--- src/rtl/mips_pkg.sv ---
// Shared definitions for the MIPS front end: address width, default reset
// vector and the fetch-unit state encoding.
package mips_pkg;

  localparam int ADDR_W = 32;
  localparam logic [31:0] DEFAULT_RESET_VECTOR = 32'h0000_0000;

  typedef enum logic [1:0] {
    FETCH = 2'd0,
    HOLD  = 2'd1,
    DROP  = 2'd2
  } fetch_state_t;

endpackage

--- src/rtl/fetch_skid_buf.sv ---
// One-entry skid buffer holding a fetched word and its pc while the
// downstream stage is stalled.
module fetch_skid_buf #(
  parameter int ADDR_W = mips_pkg::ADDR_W
) (
  input  logic              clk,
  input  logic              rst,
  input  logic              load,
  input  logic              unload,
  input  logic              clear,
  input  logic [31:0]       in_data,
  input  logic [ADDR_W-1:0] in_pc,
  output logic              full,
  output logic [31:0]       data,
  output logic [ADDR_W-1:0] pc
);

  always_ff @(posedge clk or posedge rst) begin
    if (rst) begin
      full <= 1'b0;
      data <= '0;
      pc   <= '0;
    end else begin
      if (clear || unload)
        full <= 1'b0;
      else if (load)
        full <= 1'b1;
      if (load) begin
        data <= in_data;
        pc   <= in_pc;
      end
    end
  end

endmodule

--- src/rtl/fetch_unit.sv ---
// Instruction fetch unit: one fetch per cycle, skid entry for downstream
// stalls, and redirect handling that waits out a stale open request.
module fetch_unit #(
  parameter int                ADDR_W       = mips_pkg::ADDR_W,
  parameter logic [ADDR_W-1:0] RESET_VECTOR = mips_pkg::DEFAULT_RESET_VECTOR
) (
  input  logic              clk,
  input  logic              rst,
  input  logic              jump,
  input  logic [ADDR_W-1:0] jump_target,
  input  logic              stall,
  output logic              imem_req,
  output logic [ADDR_W-1:0] imem_addr,
  input  logic              imem_ack,
  input  logic [31:0]       imem_rdata,
  output logic              if_valid,
  output logic [31:0]       if_instr,
  output logic [ADDR_W-1:0] if_pc,
  output logic [ADDR_W-1:0] if_pc_plus4
);

  import mips_pkg::*;

  fetch_state_t      state, state_n;
  logic [ADDR_W-1:0] pc, pc_n, stale_addr, stale_n, target;
  logic              xfer, load_mem, load_skid, retire;
  logic              skid_load, skid_unload, skid_clear, skid_full;
  logic [31:0]       skid_data;
  logic [ADDR_W-1:0] skid_pc;

  // In DROP the stale address stays on the bus while pc already holds the target.
  assign target    = jump_target & ~ADDR_W'(3);
  assign imem_req  = !rst && (state != HOLD);
  assign imem_addr = (state == DROP) ? stale_addr : pc;
  assign xfer      = imem_req && imem_ack;

  always_ff @(posedge clk or posedge rst) begin
    if (rst) begin
      state      <= FETCH;
      pc         <= RESET_VECTOR;
      stale_addr <= '0;
    end else begin
      state      <= state_n;
      pc         <= pc_n;
      stale_addr <= stale_n;
    end
  end

  always_comb begin
    state_n     = state;
    pc_n        = pc;
    stale_n     = stale_addr;
    load_mem    = 1'b0;
    load_skid   = 1'b0;
    retire      = 1'b0;
    skid_load   = 1'b0;
    skid_unload = 1'b0;
    skid_clear  = 1'b0;
    if (jump) begin
      // Jump beats stall; an unacked open request must finish before redirecting.
      pc_n       = target;
      skid_clear = 1'b1;
      retire     = 1'b1;
      if (state != HOLD && !imem_ack) begin
        state_n = DROP;
        if (state == FETCH)
          stale_n = pc;
      end else begin
        state_n = FETCH;
      end
    end else begin
      case (state)
        FETCH: begin
          if (xfer) begin
            pc_n = pc + ADDR_W'(4);
            if (!if_valid || !stall) begin
              load_mem = 1'b1;
            end else begin
              skid_load = 1'b1;
              state_n   = HOLD;
            end
          end else if (if_valid && !stall) begin
            retire = 1'b1;
          end
        end
        HOLD: begin
          if (!stall && skid_full) begin
            load_skid   = 1'b1;
            skid_unload = 1'b1;
            state_n     = FETCH;
          end
        end
        DROP: begin
          if (imem_ack)
            state_n = FETCH;
          if (if_valid && !stall)
            retire = 1'b1;
        end
        default: state_n = FETCH;
      endcase
    end
  end

  always_ff @(posedge clk or posedge rst) begin
    if (rst) begin
      if_valid    <= 1'b0;
      if_instr    <= '0;
      if_pc       <= '0;
      if_pc_plus4 <= '0;
    end else if (load_mem) begin
      if_valid    <= 1'b1;
      if_instr    <= imem_rdata;
      if_pc       <= imem_addr;
      if_pc_plus4 <= imem_addr + ADDR_W'(4);
    end else if (load_skid) begin
      if_valid    <= 1'b1;
      if_instr    <= skid_data;
      if_pc       <= skid_pc;
      if_pc_plus4 <= skid_pc + ADDR_W'(4);
    end else if (retire) begin
      if_valid    <= 1'b0;
    end
  end

  fetch_skid_buf #(.ADDR_W(ADDR_W)) u_skid (
    .clk     (clk),
    .rst     (rst),
    .load    (skid_load),
    .unload  (skid_unload),
    .clear   (skid_clear),
    .in_data (imem_rdata),
    .in_pc   (imem_addr),
    .full    (skid_full),
    .data    (skid_data),
    .pc      (skid_pc)
  );

endmodule

--- config.mk ---
export PLATFORM = asap7
export DESIGN_NAME = fetch_unit
export DESIGN_NICKNAME = d
export VERILOG_FILES = /design/src/rtl/mips_pkg.sv /design/src/rtl/fetch_skid_buf.sv /design/src/rtl/fetch_unit.sv
export SDC_FILE = /design/constraint.sdc
export NUM_CORES = 1
export LEC_CHECK = 0
export BUFFER_PORTS_ARGS = -buffer_cell BUFx4_ASAP7_75t_R
export CAP_MARGIN = 20
export CORE_ASPECT_RATIO = 0.6
export CORE_MARGIN = 1.2
export CORE_UTILIZATION = 55
export CORNER = BC
export DETAILED_ROUTE_END_ITERATION = 10
export PLACE_DENSITY = 0.85
export SLEW_MARGIN = 10
export SYNTH_ARGS = -nofsm -noshare
export SYNTH_HDL_FRONTEND = slang
export SYNTH_SLANG_ARGS = --single-unit
export TNS_END_PERCENT = 5
--- constraint.sdc ---
# times in ps, capacitances in fF
create_clock -name clk -period 673 [get_ports clk]
set_clock_uncertainty 20 [all_clocks]
set_input_delay 33.65 -clock clk [delete_from_list [all_inputs] [get_ports clk]]
set_output_delay 33.65 -clock clk [all_outputs]
set_load 2 [all_outputs]
* Word-level counts from Yosys, hierarchy flattened
Cells that the tools add are included.
** Operators by class
- Equal/unequal tests :: 7
- Multipliers :: 0
- $add $sub $neg :: 3
- Divide/modulo/power cells :: 0
- Shift-type cells :: 0
- Muxes and demuxes :: 38
- Bitwise operators :: 0
- $lt $le $gt $ge :: 0
- Reduce and logical (&&, ||, !) cells :: 20
** Operator list (count)
- 32-bit two-way mux :: 10
- 32-bit by 3-bit adder with 32-bit output, second input constant :: 3
- 1-bit two-way mux :: 20
- 2-bit two-way mux :: 6
- 3-bit inequality test, second input constant :: 4
- 2-bit nonzero test :: 4
- 2-bit case mux with 3 select lines :: 1
- 1-bit logical AND :: 5
- 1-bit logical NOT :: 4
- 4-bit AND reduction :: 1
- 3-bit AND reduction :: 1
- 3-bit nonzero test :: 1
- 2-bit by 1-bit equality test with 1-bit output, second input constant :: 1
- 2-bit equality test, second input constant :: 1
- 2-bit logical NOT :: 1
- 1-bit logical OR :: 2
- 2-bit by 1-bit inequality test with 1-bit output, second input constant :: 1
- 1-bit case mux with 2 select lines :: 1
- 2-bit AND reduction :: 1
** Storage, ports and cells
- Input port bits :: 69
- Latch bits :: 0
- Register bits after elaboration :: 228
- Bits in writable memories :: 0
- Bits in read-only memories :: 0
- Word-level logic and storage cells :: 78
- Output and inout port bits :: 130
- Memories kept :: 0

* Logic depth before layout (Yosys ltp)
- Depth in word-level cells :: 9
- Mapped depth :: 12
- Mapped depth without buffers :: 8

* Modules after synthesis
A second synthesis with hierarchy kept.
** Second synthesis, totals
- Cells, all modules :: 1252
- Area, all modules :: 175.908 µm²
** Modules (own cells, without submodules)
- fetch_unit :: area each 133.655 µm², sequential area each 59.516 µm², cells each 976, instances 1
- fetch_skid_buf :: area each 42.253 µm², sequential area each 24.640 µm², cells each 276, instances 1

* Worst setup path before layout
No wires, ideal clock.
- Path kind :: register -> register
- Start point :: reg pc[4]
- End point :: reg pc[31]
- Arrival time :: 285.7 ps
- Period minus slack after synthesis :: 320.4 ps
- Library setup time :: 14.6 ps
- Setup slack :: 352.6 ps
- Data required time :: 638.4 ps
- Cell stages (with the launch flop) :: 9
- Buffers on the path :: 0
- Cell sequence :: DFFASRHQNx1 -> OR4x1 -> OR5x1 -> OR4x1 -> OR4x1 -> OR3x1 -> OR2x2 -> XOR2x2 -> AO21x2
** Between the ends
- Cells in the longest elaborated chain, start to end :: 4
** Ends and longest elaborated chain
- from (decl) :: RTL line fetch_unit.sv:25 : logic [ADDR_W-1:0] pc, pc_n, stale_addr, stale_n, target;
- from (signal assigned) :: RTL line fetch_unit.sv:44 : pc <= pc_n;
- 32-bit by 3-bit adder with 32-bit output :: RTL line fetch_unit.sv:75 : pc_n = pc + ADDR_W'(4);
- 32-bit two-way mux :: RTL line fetch_unit.sv:74 : if (xfer) begin
- 32-bit two-way mux :: RTL line fetch_unit.sv:72 : case (state)
- 32-bit two-way mux :: RTL line fetch_unit.sv:59 : if (jump) begin
No other way between the ends. The select of a mux whose other input is x is not followed.
A chain may end at the register's enable or synchronous reset.

* Final worst setup path
- Start point :: reg state[1]
- End point :: reg if_pc_plus4[23]
** Between the ends
- Cells in the longest elaborated chain, start to end :: 7
- Elaborated cells between the ends (all ways) :: 15
- Those cells by class :: add/sub: 1; eq/ne: 3; mux: 7; reduce/logical: 4
** Ends and longest elaborated chain
- from (decl) :: RTL line fetch_unit.sv:24 : fetch_state_t state, state_n;
- from (signal assigned) :: RTL line fetch_unit.sv:43 : state <= state_n;
- branches (longest 7 deep; another with 32-bit by 3-bit adder with 32-bit output)
- to (signal assigned) :: RTL line fetch_unit.sv:114 : if_pc_plus4 <= imem_addr + ADDR_W'(4);
- to (signal assigned) :: RTL line fetch_unit.sv:119 : if_pc_plus4 <= skid_pc + ADDR_W'(4);
- to (decl) :: RTL line fetch_unit.sv:19 : output logic [ADDR_W-1:0] if_pc_plus4
Parallel ways; which one is timed is not known.

==> metrics.cfg <==
[logic_synthesis]
async_flop_share = 1.00
synthFlopType = DFFASRHQNx1
synth.distinct_cells = 39
synth-seq-cells = 218
netlist_instances = 1204
synth.avg_cell_area_um2 = 0.143
ys_seq_area_frac = 0.479
ys.warnings.count = 1
syn_area_um2 = 172

[power_and_ir_drop]
clockPowerShare = 0.220
ir_drop_mv = 2.70
p_sw_uw = 534
p_comb_frac = 0.376
seqPwrFrac = 0.404
p_leak_uw = 0.112
power.density_mw_per_mm2 = 7610
sw_frac_of_total = 0.327
p_int_uw = 1100

[global_routing]
globalRouteTotalUtil = 0.116
grt_max_degree = 101
grt_pass1_vias = 11700
grt_overflow = 0
grt_pass1_wl_um = 6240

[route]
drt-pass1-iter-count = 4
via_count = 13500
post-route-drc-count = 0
wl_m3_um = 1840
wl_m4_um = 557
wl_um = 4000
avgRoutedWirePerCell_um = 2.22
drtIter0Drc = 370
vias_per_cell = 7.46
m2Wirelength_um = 1450
ant_nets = 0

[critical_path]
path_cells = INVx2 -> OR5x1 -> AND2x2 -> BUFx6f -> AO21x1 -> OAI22x1
ff2ff_path_depth = 6
critPathTopFamily = simple AND/OR/NAND/NOR gates
worstPathArrival_ps = 504
cp_num_cells = 6
reg2reg_to = if_pc_plus4[23]
cpMaxStageDelayCell = DFFASRHQNx1
startpoint = state[1]
end_kind = flip-flop
crit_fanout = 58
path_class = reg2reg
rrSetupSlack_ps = 193
critPathMaxStageDelay_ps = 92
crit_end = if_pc_plus4[23]
r2r-start = state[1]
path_buf_inv = 2
worst_setup_path_start_kind = flip-flop
worstPathRequired_ps = 697

[timing]
finalSetupTns_ps = 0
hold_slack_ps = -0.985
fmax_mhz = 2080
timing.final.crit_share = 0.713
max_slew_margin = 0.328
setup_viol = 0
worst_slack_ps = 193
rsz0062_at_grt = false
period_minus_slack_ps = 480
worst_pin_slew_ps = 215
finalMaxSlewViolations = 0
hold_viol = 1

[place]
globalplace.congestion = 0.598
post-place-ws_ps = 203
dp.cells = 1641
dp_hpwl_um = 2810
portBuffers = 190

[floorplan]
die_x_um = 25.3
ios = 199
dieHeight_um = 16.1
design.die.area_um2 = 407
rows = 50
initial_core_util = 0.560
core_area_um2 = 308

[clock_network]
path_clk_slew_ps = 17
cts_tree = done
insertion_delay_ps = 63
cts_sinks = 218
cts_max_level = 1
cts_buffers = 12
root_buffer = BUFx8
clk_path_buf_depth = 3

[flow_run]
drv_cap = 0

[status]
violations = hold timing
status = finished with violations

[cells_and_area]
area_delta_synth_final_pct = 24.5
final_cell_mix = 218 x DFFASRHQNx1, 218 x TIEHIx1, 190 x BUFx4
fin_nets = 1767
final_layout_size_suffix_gt1_frac = 0.336
antenna_cells = 0
final_cells = 1804

[min_path]
hold_class = in2async

-- logic make-up after synthesis --
family	count (synthesis)	synth area share
compound gates	362	0.228
buf+inv	223	0.0734
flops	218	0.479
xor+xnor	26	0.0242
simple gates	373	0.195
other cells	2	0.000507
-- flip-flops by register name, summed over array words and instances, names as in the netlist --
register / cells
u_skid.full: 1
pc: 30
u_skid.data: 32
if_instr: 32
if_pc_plus4: 30
stale_addr: 30
if_pc: 30
state: 2
u_skid.pc: 30
if_valid: 1
-- worst min path at each step --
| stage | cells past startpoint | to | startpoint |
|---|---|---|---|
| after global routing | 3 | if_instr[8] | rst |
| after CTS | 5 | pc[24] | jump_target[24] |
| after floorplan | 1 | pc[11] | jump_target[11] |
| after global placement | 1 | stale_addr[25] | stale_addr[25] |
| final | 3 | u_skid.data[6] | rst |
| after detailed placement | 1 | stale_addr[8] | stale_addr[8] |
-- Yosys cell counts, types with 2 or more instances --
library cell / n / area, um2
AO21x1: 134 / 11.7
OAI21x1: 18 / 2.10
AO22x1: 33 / 4.33
INVx1: 133 / 5.82
INVx2: 2 / 0.117
BUFx2: 77 / 5.61
AO21x2: 2 / 0.204
OR4x1: 21 / 2.14
AO32x1: 2 / 0.233
OA211x2: 9 / 1.05
AOI21x1: 64 / 7.46
AND4x1: 8 / 0.816
BUFx6f: 2 / 0.292
DFFASRHQNx1: 218 / 82.6
OR5x1: 5 / 0.583
AOI221x1: 5 / 1.02
AND3x1: 68 / 5.95
NOR2x1: 69 / 6.04
XNOR2x2: 9 / 1.44
NAND2x1: 44 / 3.85
AOI22x1: 5 / 0.729
AO221x1: 2 / 0.292
AOI211x1: 6 / 1.05
OR3x1: 68 / 5.95
AO31x2: 2 / 0.467
OR2x2: 23 / 2.01
XOR2x2: 17 / 2.73
OA21x2: 76 / 7.76
BUFx3: 8 / 0.700
AND2x2: 61 / 5.34
OA31x2: 2 / 0.437
NAND3x1: 4 / 0.642
-- final cells by class --
cell class	count	area [um2]
sequential	218	82.6
timing repair buffer	346	31.5
clock inverter	2	0.190
tie	224	9.80
tap	100	2.92
multi-input combinational	761	77.1
inverter	135	5.96
clock buffer	18	4.56
fill	1480	93.0
-- through the flow --
stage / area, um2 / util / power (uW)
after floorplan: 182 / - / 1080
after global routing: 215 / 0.698 / 1680
after CTS: 215 / 0.698 / 1630
after global placement: 199 / 0.647 / 1250
after detailed placement: 199 / 0.648 / 1260
final: 215 / 0.698 / 1630
-- tightest hold or removal path: cells and delay by family --
kind | cells | cell delay [ps]
buffers and inverters | 3 | 73
-- power groups by stage --
stage	Sequential (uW)	Combinational (uW)	Clock, uW
finish	660	614	360
detailed placement	670	592	0
global route	665	642	372
global placement	668	584	0
CTS	660	613	360
floorplan	664	415	0
-- routing by layer --
layer  part of all wire  vias to the layer above  track usage
M6                    0                        0            0
M4                 0.14                      163       0.0239
M3                 0.46                     1152        0.219
M5                0.038                        0       0.0234
M1                    -                     4811            -
M7                    0                        -            0
M2                 0.36                     7333        0.305
-- timing repair --
action / 4_1_cts / 5_1_grt
setup buffers: 0 / 0
resized for setup: 0 / 0
hold buffers: 143 / 0
endpoints found under the hold margin: 130 / 0
Power figures use the tool's default switching activity.
